### src/rtl/proc_io_pkg.sv
// proc_io_pkg: shared UART framing constants and transmitter state encoding.
package proc_io_pkg;
  localparam int UART_DATA_BITS = 8;
  localparam int UART_FRAME_BITS = 10;
  localparam int UART_CLK_DIV_DEFAULT = 868;
  typedef enum logic [1:0] {
    TX_IDLE,
    TX_START,
    TX_DATA,
    TX_STOP
  } tx_state_e;
endpackage

### src/rtl/sync_fifo.sv
// sync_fifo: power-of-2 synchronous FIFO with a registered head-of-queue output.
module sync_fifo #(
  parameter int WIDTH = 8,
  parameter int DEPTH = 16
) (
  input  logic                     clk_i,
  input  logic                     rst_i,
  input  logic                     push_i,
  input  logic                     pop_i,
  input  logic [WIDTH-1:0]         data_i,
  output logic [WIDTH-1:0]         data_o,
  output logic                     full_o,
  output logic                     empty_o,
  output logic [$clog2(DEPTH):0]   level_o
);
  localparam int AW = $clog2(DEPTH);
  logic [WIDTH-1:0] mem_q [DEPTH];
  logic [WIDTH-1:0] head_q, head_d;
  logic [AW:0] wr_q, wr_d, rd_q, rd_d;
  logic do_push, do_pop;
  assign do_push = push_i && !full_o;
  assign do_pop = pop_i && !empty_o;
  assign wr_d = wr_q + {{AW{1'b0}}, do_push};
  assign rd_d = rd_q + {{AW{1'b0}}, do_pop};
  assign empty_o = wr_q == rd_q;
  assign full_o = (wr_q[AW] != rd_q[AW]) && (wr_q[AW-1:0] == rd_q[AW-1:0]);
  assign level_o = wr_q - rd_q;
  assign data_o = head_q;
  // The head register tracks the slot the next read pointer will address, forwarding a same-cycle write into it.
  assign head_d = (do_push && wr_q[AW-1:0] == rd_d[AW-1:0]) ? data_i : mem_q[rd_d[AW-1:0]];
  always_ff @(posedge clk_i)
    if (do_push) mem_q[wr_q[AW-1:0]] <= data_i;
  always_ff @(posedge clk_i or posedge rst_i)
    if (rst_i) begin
      wr_q <= '0;
      rd_q <= '0;
      head_q <= '0;
    end else begin
      wr_q <= wr_d;
      rd_q <= rd_d;
      head_q <= head_d;
    end
endmodule

### src/rtl/out_port_uart_tx.sv
// out_port_uart_tx: buffers output-port writes in a FIFO and sends them as UART 8N1 frames.
module out_port_uart_tx
  import proc_io_pkg::*;
#(
  parameter int CLK_DIV = UART_CLK_DIV_DEFAULT,
  parameter int FIFO_DEPTH = 16
) (
  input  logic                            CLK100MHZ,
  input  logic                            rst,
  input  logic [7:0]                      wr_data,
  input  logic                            wr_en,
  output logic                            full,
  output logic [$clog2(FIFO_DEPTH):0]     level,
  output logic                            overflow,
  output logic                            busy,
  output logic                            tx
);
  localparam logic [15:0] BAUD_LOAD = 16'(CLK_DIV - 1);
  localparam logic [2:0] LAST_BIT = 3'(UART_DATA_BITS - 1);
  tx_state_e state_q, state_d;
  logic [15:0] baud_q, baud_d;
  logic [7:0] shift_q, shift_d, head;
  logic [2:0] idx_q, idx_d;
  logic tx_q, tx_d, overflow_q, empty, pop, bit_end;
  assign pop = state_q == TX_IDLE && !empty;
  assign bit_end = baud_q == '0;
  assign busy = state_q != TX_IDLE || !empty;
  assign tx = tx_q;
  assign overflow = overflow_q;
  sync_fifo #(.WIDTH(UART_DATA_BITS), .DEPTH(FIFO_DEPTH)) u_fifo (
    .clk_i   (CLK100MHZ),
    .rst_i   (rst),
    .push_i  (wr_en),
    .pop_i   (pop),
    .data_i  (wr_data),
    .data_o  (head),
    .full_o  (full),
    .empty_o (empty),
    .level_o (level)
  );
  always_ff @(posedge CLK100MHZ or posedge rst)
    if (rst) begin
      state_q <= TX_IDLE;
      baud_q <= '0;
      shift_q <= '0;
      idx_q <= '0;
      tx_q <= 1'b1;
      overflow_q <= 1'b0;
    end else begin
      state_q <= state_d;
      baud_q <= baud_d;
      shift_q <= shift_d;
      idx_q <= idx_d;
      tx_q <= tx_d;
      overflow_q <= overflow_q | (wr_en & full);
    end
  always_comb begin
    state_d = state_q;
    baud_d = bit_end ? baud_q : baud_q - 16'd1;
    shift_d = shift_q;
    idx_d = idx_q;
    case (state_q)
      TX_IDLE:
        if (!empty) begin
          state_d = TX_START;
          baud_d = BAUD_LOAD;
          shift_d = head;
        end
      TX_START:
        if (bit_end) begin
          state_d = TX_DATA;
          baud_d = BAUD_LOAD;
          idx_d = '0;
        end
      TX_DATA:
        if (bit_end) begin
          state_d = idx_q == LAST_BIT ? TX_STOP : TX_DATA;
          baud_d = BAUD_LOAD;
          shift_d = {1'b0, shift_q[7:1]};
          idx_d = idx_q + 3'd1;
        end
      TX_STOP:
        if (bit_end) state_d = TX_IDLE;
      default: state_d = TX_IDLE;
    endcase
  end
  // The line level is derived from the next state so the register switches on the same edge as the FSM.
  always_comb
    tx_d = state_d == TX_START ? 1'b0 : state_d == TX_DATA ? shift_d[0] : 1'b1;
endmodule
### config.mk
export PLATFORM = ihp-sg13g2
export DESIGN_NAME = out_port_uart_tx
export DESIGN_NICKNAME = d
export VERILOG_FILES = /design/src/rtl/proc_io_pkg.sv /design/src/rtl/sync_fifo.sv /design/src/rtl/out_port_uart_tx.sv
export SDC_FILE = /design/constraint.sdc
export NUM_CORES = 1
export LEC_CHECK = 0
export BUFFER_PORTS_ARGS = -buffer_cell sg13g2_buf_2
export CORE_UTILIZATION = 43
export CTS_CLUSTER_SIZE = 5
export DETAILED_ROUTE_END_ITERATION = 8
export GPL_TIMING_DRIVEN = 0
export PLACE_DENSITY = 0.68
export SLEW_MARGIN = 20
export SYNTH_ARGS = -nofsm -noshare
export SYNTH_HDL_FRONTEND = slang
export SYNTH_SLANG_ARGS = --single-unit
### constraint.sdc
create_clock -name CLK100MHZ -period 1.93 [get_ports CLK100MHZ]
set_clock_uncertainty 0.1 [all_clocks]
set_input_delay 0.193 -clock CLK100MHZ [delete_from_list [all_inputs] [get_ports CLK100MHZ]]
set_output_delay 0.193 -clock CLK100MHZ [all_outputs]
set_load 0.02 [all_outputs]
# Word-level counts from Yosys, hierarchy flattened
# Memories as Yosys holds them, arrays and structs flattened. A register that Yosys moved wholly into a read port is not among the register bits.
# Cells that the tools add are included.
# op_classes
eq_ne	12
n_addsub	5
n_bitwise	2
n_mux	20
n_reduce_logical	15
# ops
op	n
16-bit 2-to-1 mux	3
16-bit case mux with 2 select lines	1
16-bit logical NOT	1
8-bit 2-to-1 mux	2
8-bit case mux with 2 select lines	1
16-bit by 1-bit subtractor with 16-bit output, second input constant	1
5-bit by 1-bit adder with 5-bit output	2
2-bit 2-to-1 mux	4
2-bit case mux with 4 select lines	1
2-bit equality test, second input constant	3
3-bit 2-to-1 mux	2
2-bit != test, second input constant	3
3-bit case mux with 2 select lines	1
3-bit AND reduction	2
2-bit nonzero test	3
5-bit equality test	1
1-bit 2-to-1 mux	5
5-bit subtractor	1
2-bit by 1-bit equality test with 1-bit output, second input constant	2
4-bit equality test	1
1-bit logical AND	4
3-bit by 1-bit adder with 3-bit output, second input constant	1
3-bit equality test, second input constant	1
1-bit logical NOT	2
other kinds (6)	6
# totals
elab_cells	64
memories	1
mem_bits_rw	128
inputBits	11
ff_bits	41
# mem_list
memory	depth	word_bits	rd	rd_ports_with_merged_regs	write_ports	line	source
u_fifo.mem_q	16	8	1	1	1	sync_fifo.sv:17	logic [WIDTH-1:0] mem_q [DEPTH];

# Depth between registers and ports, before layout
# Gate-level depths: netlist of run 1.
# depth
ltp_word	7
depth_mapped	12
depth_no_buf	8

# Hierarchy
# Synthesis of run 1 repeated with hierarchy kept, for this count alone.
# hier_totals
hier_cells	1034
hier_area_um2	18413.8
# modules_own_cells
module	area_each_um2	seq_area_each_um2	n_inst	cells_per_inst
sync_fifo	15487.3	7152.4	1	855
out_port_uart_tx	2926.5	1518.7	1	179

# Worst setup path after synthesis of run 1
# OpenSTA, ideal clock, no wires.
# synth_timing
path_type	reg-to-reg
startpoint	register u_fifo.wr_q[0]
endpoint	register u_fifo.head_q[6], in the netlist u_fifo.data_o[6] (read register of u_fifo.mem_q)
required_time_ns	1.702
path_slack_ns	0.028
t_arrival_ns	1.674
setup_ns	0.128
path_buffers	4
path_stages_with_launch	13
cell_sequence	dfrbpq_1 buf_8 xor2_1 or4_1 buf_4 o21ai_1 xnor2_1 buf_8 buf_8 mux2_1 a221oi_1 o21ai_1 a22oi_1
# synth_between
elab_chain_cells	5
# synth_lines
element	line	source
from (decl)	sync_fifo.sv:19	logic [AW:0] wr_q, wr_d, rd_q, rd_d;
from (signal assigned)	sync_fifo.sv:39	wr_q <= wr_d;
5-bit equality test *	sync_fifo.sv:25	assign empty_o = wr_q == rd_q;
1-bit logical NOT *	sync_fifo.sv:22, out_port_uart_tx.sv:25	
1-bit logical AND	out_port_uart_tx.sv:25	assign pop = state_q == TX_IDLE && !empty;
1-bit logical AND *	sync_fifo.sv:22	assign do_pop = pop_i && !empty_o;
5-bit by 1-bit adder with 5-bit output *	sync_fifo.sv:24	assign rd_d = rd_q + {{AW{1'b0}}, do_pop};
to (decl)	sync_fifo.sv:18	logic [WIDTH-1:0] head_q, head_d;
# Every way passes the cells marked *; elsewhere a longest branch is shown, timed or not.
# A chain may end at the register's enable or synchronous reset.

# Final worst setup path of run 1
# layout_timing
startpoint	register u_fifo.rd_q[1]
endpoint	register u_fifo.head_q[5], in the netlist u_fifo.data_o[5] (read register of u_fifo.mem_q)
# layout_between
elab_chain_cells	5
# layout_lines
element	line	source
from (decl)	sync_fifo.sv:19	
from (signal assigned)	sync_fifo.sv:40	rd_q <= rd_d;
5-bit equality test	sync_fifo.sv:25	
1-bit logical NOT	sync_fifo.sv:22, out_port_uart_tx.sv:25	
1-bit logical AND	out_port_uart_tx.sv:25	
1-bit logical AND	sync_fifo.sv:22	
5-bit by 1-bit adder with 5-bit output *	sync_fifo.sv:24	
# Marked as above.

==> flow_summary.ini, run 1 <==
[run_status]
status = finished, violations left
violations = fanout limit, setup timing

[power_and_ir_drop]
leakage_uw = 1.259
power.density_nw_per_um2 = 754.7
total_power_uw = 16350
vdd_drop_max_v = 0.01448

[yosys]
netlist.area_leader.share_pct = 50.32
synth_cell_types = 38
post-synth-top-area-cell = dfrbpq_1
synth.avg_cell_area_um2 = 18.73
ys_seq_area_share_pct = 50.32
synth_area_leaders = dfrbpq_1, mux2_1, o21ai_1, nand2_1, a221oi_1
syn-cell-area_um2 = 17230
yosysMostFrequentCell = dfrbpq_1
synth_flop_cell = dfrbpq_1
yosys_warnings = 1
synth_seq_cells = 177
syn_inst = 920
synth_common_cells = dfrbpq_1, mux2_1, o21ai_1

[clock_tree]
clk_pin_slew_worst_paths_ps = 30
clock_path_buffers = 3
cts-root-buf = buf_8
cts_num_sinks = 177
insertion_delay_ps = 380
numCtsBuffers = 49
cts_tree = done
htreeDepth = 5

[sta]
max_freq_ghz = 0.4430
tightest_slew_ps = 311.9
post-route-period-util_pct = 117.0
min_period_ps = 2257
whs_ps = 13.07
setup_tns_ps = -2552
rsz0062_at_grt = yes
maxSlewHeadroom_pct = 87.56
drv_fanout = 1
final_hold_viol_count = 0
layout_setup_ws_ps = -327.4
drv_slew = 0
setup_viol = 10

[grt]
grt_pass1_vias = 7750
grt_pass1_wl_um = 54420
grt.total_usage_pct = 8.659
antenna_found_initial = 0
grt_overflow = 0
grt_start_max_net_pins = 17

[routing]
metal2Wirelength_um = 17710
wl_metal4_um = 2244
dr.first_iter.drc_count = 636
routed_wl_um = 36300
wl_per_cell_um = 28.63
route.metal3.wl_um = 16320
via_count = 7698
firstDrtPassIters = 5
routed_via_density = 6.071
drc_errors = 0
ant_nets = 0

[final_layout]
fin_cells = 1268
syn_to_final_growth_pct = 25.69
antenna_cells = 0
drive_above_1_share_pct = 16.17
nets = 1266

[placed_design]
pre_cts_slack_ps = -981.8
gp_congestion = 0.4680
dp.cells = 1123
io_buffer_count = 11
dp_hpwl_um = 25680

[floorplanning]
chipHeight_um = 235.2
die_area_um2 = 55310
ioPinCount = 20
initial_utilization_pct = 43.90
rows = 52
die_x_um = 235.2
nWellTaps = 0
core-area_um2 = 39250

[hold_path]
worstHoldPathType = primary input to flop
min_from = wr_data[6]
min_path_cells = 3
hold_end = u_fifo.mem_q[8][6]

[worst_setup_path]
cp-start-kind = flop
crit_required_ps = 2060
crit_type = flop to flop
crit_fanout = 8
reg2reg_slack_ps = -330
crit_arrival_ps = 2380
rr_endpoint = u_fifo.data_o[5]
rr_worst_depth = 12
endpoint_kind = flop
r2r_start = u_fifo.rd_q[1]

[run]
cap_violations = 0
how the worst max path moves through the flow:
| stage | from | endpoint | slack (ps) | cells after the start |
|---|---|---|---|---|
| CTS | u_fifo.wr_q[1] | u_fifo.data_o[6] | -290 | 13 |
| global placement | u_fifo.wr_q[3] | u_fifo.data_o[5] | -410 | 12 |
| floorplan | u_fifo.wr_q[0] | u_fifo.data_o[6] | 30 | 12 |
| global route | u_fifo.wr_q[3] | u_fifo.data_o[5] | -380 | 12 |
| finish | u_fifo.rd_q[1] | u_fifo.data_o[5] | -330 | 12 |
| detailed placement | u_fifo.wr_q[3] | u_fifo.data_o[6] | -980 | 14 |
sequential cells by signal, summed over array words and instances (netlist names):
name and cells:
u_fifo.data_o 8, baud_q 16, shift_q 8, u_fifo.wr_q 5, overflow 1, u_fifo.mem_q 128
u_fifo.rd_q 5, tx 1, state_q 2, idx_q 3
power by group:
| part | switching [uW] | internal (uW) | total [uW] |
|---|---|---|---|
| combinational | 2220 | 2520 | 4740 |
| clock | 1230 | 2480 | 3710 |
| sequential | 619 | 7280 | 7900 |
| total | 4070 | 12300 | 16300 |
cell type report:
type	count	area, um2
Fill cell	2089	17590
Sequential cell	177	8680
Multi-Input combinational cell	598	7227
Timing Repair Buffer	165	1929
Clock buffer	49	1504
Buffer	74	965.3
Tie cell	128	929.0
Inverter	62	342.9
Clock inverter	15	81.65
timing repair:
item,in CTS,in global routing
endpoints found under the hold margin,37,0
endpoints found under the setup margin,162,132
setup buffers,49,37
pin swaps,36,44
cloned,0,0
gates resized for setup,79,59
hold buffers,8,0
cell usage in the layout (no fill, tap or decap), types with 7 or more instances in the layout:
| cell | instances |
|---|---|
| nor2b_1 | 8 |
| o21ai_1 | 97 |
| nand2_1 | 90 |
| buf_2 | 55 |
| dfrbpq_1 | 172 |
| dlygate4sd3_1 | 8 |
| mux4_1 | 7 |
| xnor2_1 | 18 |
| a21oi_1 | 33 |
| a22oi_1 | 34 |
| buf_16 | 26 |
| buf_8 | 63 |
| nand4_1 | 7 |
| buf_4 | 16 |
| nor2_1 | 34 |
| and2_1 | 21 |
| nand2_2 | 8 |
| a21o_1 | 20 |
| nand3_1 | 10 |
| inv_1 | 74 |
| tiehi | 128 |
| nor2_2 | 8 |
| mux2_1 | 122 |
| a221oi_1 | 34 |
| xor2_1 | 10 |
| buf_1 | 120 |
through the flow:
step	instance area, um2	utilization (%)
2_1_floorplan	18150	-
3_3_place_gp	18250	46.51
3_5_place_dp	18720	47.71
4_1_cts	21250	54.14
5_1_grt	21660	55.18
6_report	21660	55.18
kinds of logic after synthesis:
group / synth area share (%)
mux: 15.09
compound gates: 13.73
other cells: 0.04212
simple gates: 10.38
buf+inv: 8.066
flops: 50.32
xor+xnor: 2.359
critical path, cell delays in order (launching register included):
cell and delay (ps):
dfrbpq_2 180, buf_8 80, xor2_1 120, or4_1 290, o21ai_1 220, xnor2_1 240
buf_8 150, buf_16 80, buf_16 70, mux2_2 170, a22oi_1 180, a21oi_2 100
a22oi_1 130
layer usage:
metal	share of wire [%]	global-route usage [%]
Metal5	0.052	0
Metal4	6.2	0.4016
Metal3	45	14.13
Metal2	49	20.77
(Power assumes the default switching activity.)
==> run 2, diff against run 1 <==
--- a/config.mk
+++ b/config.mk
@@ -14,4 +14,6 @@
 export SLEW_MARGIN = 20
 export SYNTH_ARGS = -nofsm -noshare
 export SYNTH_HDL_FRONTEND = slang
+export SYNTH_HIERARCHICAL = 1
 export SYNTH_SLANG_ARGS = --single-unit
+export TNS_END_PERCENT = 20
==> run 2 against run 1 <==
The flow still finishes with violations (fanout limit, setup timing). Synthesized area rose by 6.9%. Critical endpoint is now u_fifo/data_o[7]. Utilization fell by 1.1 points. Combinational power up 20%.
==> flow_summary.ini, run 2 <==
[sta]
tightest_slew_ps = 331.6
drv_slew = 0
maxSlewHeadroom_pct = 86.77
post-route-period-util_pct = 140.2
setup_viol = 90
rsz0062_at_grt = yes
final_hold_viol_count = 0
drv_fanout = 1
min_period_ps = 2705
max_freq_ghz = 0.3697
layout_setup_ws_ps = -775.2
setup_tns_ps = -10950
whs_ps = 57.93

[grt]
grt.total_usage_pct = 9.810
grt_overflow = 0
grt_pass1_vias = 8950
antenna_found_initial = 0
grt_pass1_wl_um = 65100
grt_start_max_net_pins = 17

[hold_path]
worstHoldPathType = primary input to flop

[worst_setup_path]
critPathMaxStageDelay_ps = 340
path_delay_family = simple AND/OR/NAND/NOR gates
crit_type = flop to flop
cp_slowest_cell = nand4_1
path_cells = buf_16 -> xor2_1 -> nor4_2 -> buf_4 -> buf_16 -> nand2_2 -> buf_8 -> inv_8 -> nor3_2 -> buf_16 -> buf_16 -> and3_2 -> o21ai_1 -> buf_4 -> mux2_2 -> buf_8 -> a221oi_1 -> nand4_1 -> nand3_1
crit_arrival_ps = 2840
endpoint_kind = flop
cp-start-kind = flop
crit_fanout = 8
path_buf_inv = 9
path_common_cell = buf_16
crit_required_ps = 2070

[final_layout]
fin_cells = 1370
drive_above_1_share_pct = 14.45
fillerInstances = 2258
final_common_cell = dfrbpq_1
nets = 1368
final_cell_mix = dfrbpq_1, mux2_1, buf_1, tiehi, o21ai_1
syn_to_final_growth_pct = 23.76
antenna_cells = 0
multiInputGateArea_um2 = 8682
largest_reg_flops = 128
seq_area_um2 = 8675
finish.utilization_pct = 54.09

[yosys]
synth_xor_area_share_pct = 2.286
syn-cell-area_um2 = 18410
post-synth-top-area-cell = dfrbpq_1
yosysMostFrequentCell = dfrbpq_1
yosys.area_share.simple_pct = 18.03
synth-compound-area-share_pct = 10.49
synth_area_leaders = dfrbpq_1, mux2_1, o21ai_1, nand3_1, a221oi_1
synth_comb_area_leader = simple AND/OR/NAND/NOR gates
syn_inst = 1034
synth.avg_cell_area_um2 = 17.81
synth_flop_cell = dfrbpq_1
synth_cell_types = 37
netlist.area_leader.share_pct = 47.09
yosys_warnings = 4
synth_seq_cells = 177
ys_seq_area_share_pct = 47.09
synthMuxAreaShare_pct = 15.86
synth_common_cells = dfrbpq_1, mux2_1, o21ai_1

[floorplanning]
chipHeight_um = 241.9
nWellTaps = 0
core-area_um2 = 42130
rows = 54
die_x_um = 241.9
initial_utilization_pct = 43.71
ioPinCount = 20
die_area_um2 = 58540

[routing]
routed_wl_um = 43310
routed_via_density = 6.544
via_count = 8965
dr.first_iter.drc_count = 636
firstDrtPassIters = 5
wl_per_cell_um = 31.61
ant_nets = 0
drc_errors = 0

[clock_tree]
cts_num_sinks = 177
cts-root-buf = buf_8
clk_pin_slew_worst_paths_ps = 30
clock_path_buffers = 3
insertion_delay_ps = 380
numCtsBuffers = 49
htreeDepth = 5
cts_tree = done

[run_status]
status = finished, violations left
violations = fanout limit, setup timing

[placed_design]
dp.cells = 1249
gp_congestion = 0.4960
io_buffer_count = 11
dp_hpwl_um = 32050

[power_and_ir_drop]
vdd_drop_max_v = 0.01591
leakage_uw = 1.377
total_power_uw = 17330
power.density_nw_per_um2 = 760.3

[run]
cap_violations = 0
-- run 2: layout make-up --
type / instances / share of cell area [%]
clock buffer: 49 / 6.600
clock inverter: 15 / 0.3583
tie: 128 / 4.076
buffer: 92 / 4.642
multi-input combinational: 730 / 38.10
inverter: 25 / 0.6529
timing repair buffer: 154 / 7.508
sequential: 177 / 38.07
-- run 2: what timing repair did --
item	CTS	global route
pin swaps	28	23
resized for setup	113	28
hold buffers	3	0
setup buffers	41	29
endpoints found under the hold margin	5	0
setup endpoints to repair	172	149
cloned	0	0
-- run 2: logic make-up after synthesis --
kind of cell,count (synthesis)
buf+inv,126
flops,177
other cells,1
simple gates,358
xor+xnor,29
compound gates,182
mux,161
-- run 2: worst paths after layout --
path | slack [ps] | cells past startpoint | startpoint | endpoint
setup / recovery | -780 | 19 | u_fifo/rd_q[2] | u_fifo/data_o[7]
hold reg to reg | 190 | 2 | baud_q[15] | baud_q[15]
min in group asynchronous | 390 | 3 | rst | u_fifo/data_o[7]
max in group asynchronous | 570 | 5 | rst | u_fifo/rd_q[2]
setup reg to reg | -780 | 19 | u_fifo/rd_q[2] | u_fifo/data_o[7]
hold / removal | 60 | 2 | wr_data[4] | u_fifo/mem_q[7][4]
-- run 2: metal layers --
layer / GRT usage [%] / routed length [um]
Metal2: 23.59 / 20890
Metal3: 15.73 / 19070
Metal4: 0.7696 / 3273
Metal5: 0 / 73
-- run 2: where the power goes --
part	total, uW	internal [uW]	switching [uW]
combinational	5680	2790	2900
sequential	7920	7200	728
clock	3720	2480	1240
-- run 2: per-stage QoR --
step	setup WS, ps	cell area [um2]
floorplan	-470.9	19460
global placement	-1093	19560
detailed placement	-2203	20120
CTS	-838.6	22620
global route	-811.4	22790
finish	-775.2	22790
==> run 3, diff against run 2 <==
--- a/config.mk
+++ b/config.mk
@@ -6,11 +6,12 @@
 export NUM_CORES = 1
 export LEC_CHECK = 0
 export BUFFER_PORTS_ARGS = -buffer_cell sg13g2_buf_2
-export CORE_UTILIZATION = 43
+export CORE_ASPECT_RATIO = 0.75
+export CORE_UTILIZATION = 50
 export CTS_CLUSTER_SIZE = 5
 export DETAILED_ROUTE_END_ITERATION = 8
 export GPL_TIMING_DRIVEN = 0
-export PLACE_DENSITY = 0.68
+export PLACE_DENSITY = 0.77
 export SLEW_MARGIN = 20
 export SYNTH_ARGS = -nofsm -noshare
 export SYNTH_HDL_FRONTEND = slang
==> run 3 against run 2 <==
The flow still finishes with violations (fanout limit, setup timing). Power barely moved. Maximum frequency decreased by 4.4%. Critical path depth grew 6. Critical path type unchanged. Critical endpoint is now u_fifo/data_o[5]. Largest cell class unchanged.
==> flow_summary.ini, run 3 (same netlist as run 2, synthesis figures left out) <==
[placed_design]
gp_congestion = 0.4980
dp_hpwl_um = 31950
dpl-instance-area_um2 = 20130
io_buffer_count = 11
dp.cells = 1251

[run_status]
status = finished, violations left
violations = fanout limit, setup timing

[worst_setup_path]
crit_arrival_ps = 2950
crit_required_ps = 2050
path_common_cell = buf_16
crit_fanout = 7
cp_slowest_cell = dfrbpq_1
crit_type = flop to flop
path_delay_family = buffers and inverters
path_buf_inv = 15
cp-start-kind = flop
critPathMaxStageDelay_ps = 190
endpoint_kind = flop

[floorplanning]
chipHeight_um = 201.2
nWellTaps = 0
core-area_um2 = 35970
initial_utilization_pct = 51.20
rows = 43
die_area_um2 = 51630
ioPinCount = 20
die_x_um = 256.6

[sta]
drv_slew = 0
whs_ps = 38.32
maxSlewHeadroom_pct = 85.77
setup_tns_ps = -12040
rsz0062_at_grt = yes
max_freq_ghz = 0.3534
drv_fanout = 1
layout_setup_ws_ps = -899.7
min_period_ps = 2830
tightest_slew_ps = 356.8
final_hold_viol_count = 0
setup_viol = 48
post-route-period-util_pct = 146.6

[grt]
grt_overflow = 0
grt.total_usage_pct = 11.37
grt_pass1_wl_um = 66460
grt_pass1_vias = 9105
antenna_found_initial = 0
grt_start_max_net_pins = 17

[run]
cap_violations = 0

[clock_tree]
htreeDepth = 5
cts-root-buf = buf_8
clock_path_buffers = 3
cts_num_sinks = 177
insertion_delay_ps = 370
clk_pin_slew_worst_paths_ps = 30
numCtsBuffers = 49
cts_tree = done

[final_layout]
drive_above_1_share_pct = 15.36
antenna_cells = 0
nets = 1352
final_common_cell = dfrbpq_1
fin_cells = 1354
largest_reg_flops = 128
syn_to_final_growth_pct = 23.76
final_cell_mix = dfrbpq_1, mux2_1, tiehi, buf_1, o21ai_1
fin_area_um2 = 22790

[routing]
routed_wl_um = 44100
ant_nets = 0
via_count = 9060
wl_per_cell_um = 32.57
dr.first_iter.drc_count = 775
routed_via_density = 6.691
firstDrtPassIters = 5
drc_errors = 0

[power_and_ir_drop]
vdd_drop_max_v = 0.01201
leakage_uw = 0.9997
power.density_nw_per_um2 = 760.7

[hold_path]
worstHoldPathType = primary input to flop
run 3: layout make-up:
type	count	area, um2
buffer	92	1109
multi-input combinational	730	8682
inverter	25	156.0
clock buffer	49	1504
timing repair buffer	138	1651
tie	128	929.0
clock inverter	15	81.65
fill	1722	13180
sequential	177	8676
run 3: report_power, final:
part	total (uW)	internal (uW)	switching [uW]
logic	5710	2790	2910
registers	7910	7200	716
clock network	3720	2480	1240
run 3: worst reg2reg max path, delay by kind of cell (launching register included):
family,cells,stage delay [ps]
flops,1,190
xor+xnor,1,150
simple gates,6,650
compound gates,3,350
buf+inv,15,1250
run 3: metrics by stage:
stage	power (uW)	utilization (%)	setup WS, ps
2_1_floorplan	11430	-	-470.9
5_1_grt	18020	63.36	-965.6
3_5_place_dp	12990	55.97	-2656
3_3_place_gp	12550	54.38	-1045
6_report	17340	63.36	-899.7
4_1_cts	17170	63.09	-803.8
run 3: path summary, 6_finish.rpt:
check | slack (ps) | end | from | cells after the start
setup / recovery | -900 | u_fifo/data_o[5] | u_fifo/rd_q[0] | 25
hold / removal | 40 | u_fifo/mem_q[4][6] | wr_data[6] | 3
setup reg to reg | -900 | u_fifo/data_o[5] | u_fifo/rd_q[0] | 25
hold reg to reg | 180 | overflow | overflow | 1
max in group asynchronous | 1010 | shift_q[5] | rst | 5
min in group asynchronous | 140 | u_fifo/data_o[7] | rst | 3
run 3: routing by layer:
metal / vias up / routed length (um) / global-route usage, %
Metal1: 4335 / - / -
Metal2: 4113 / 19540 / 25.76
Metal3: 556 / 20340 / 19.42
Metal4: 56 / 3457 / 0.5655
Metal5: - / 767 / 0.3568
run 3: what timing repair did:
action                                  4_1_cts  5_1_grt
endpoints found under the setup margin      160      159
setup buffers                                56        6
pin swaps                                    28       20
gates resized for setup                     124       27
hold endpoints to repair                      1        0
hold buffers                                  1        0
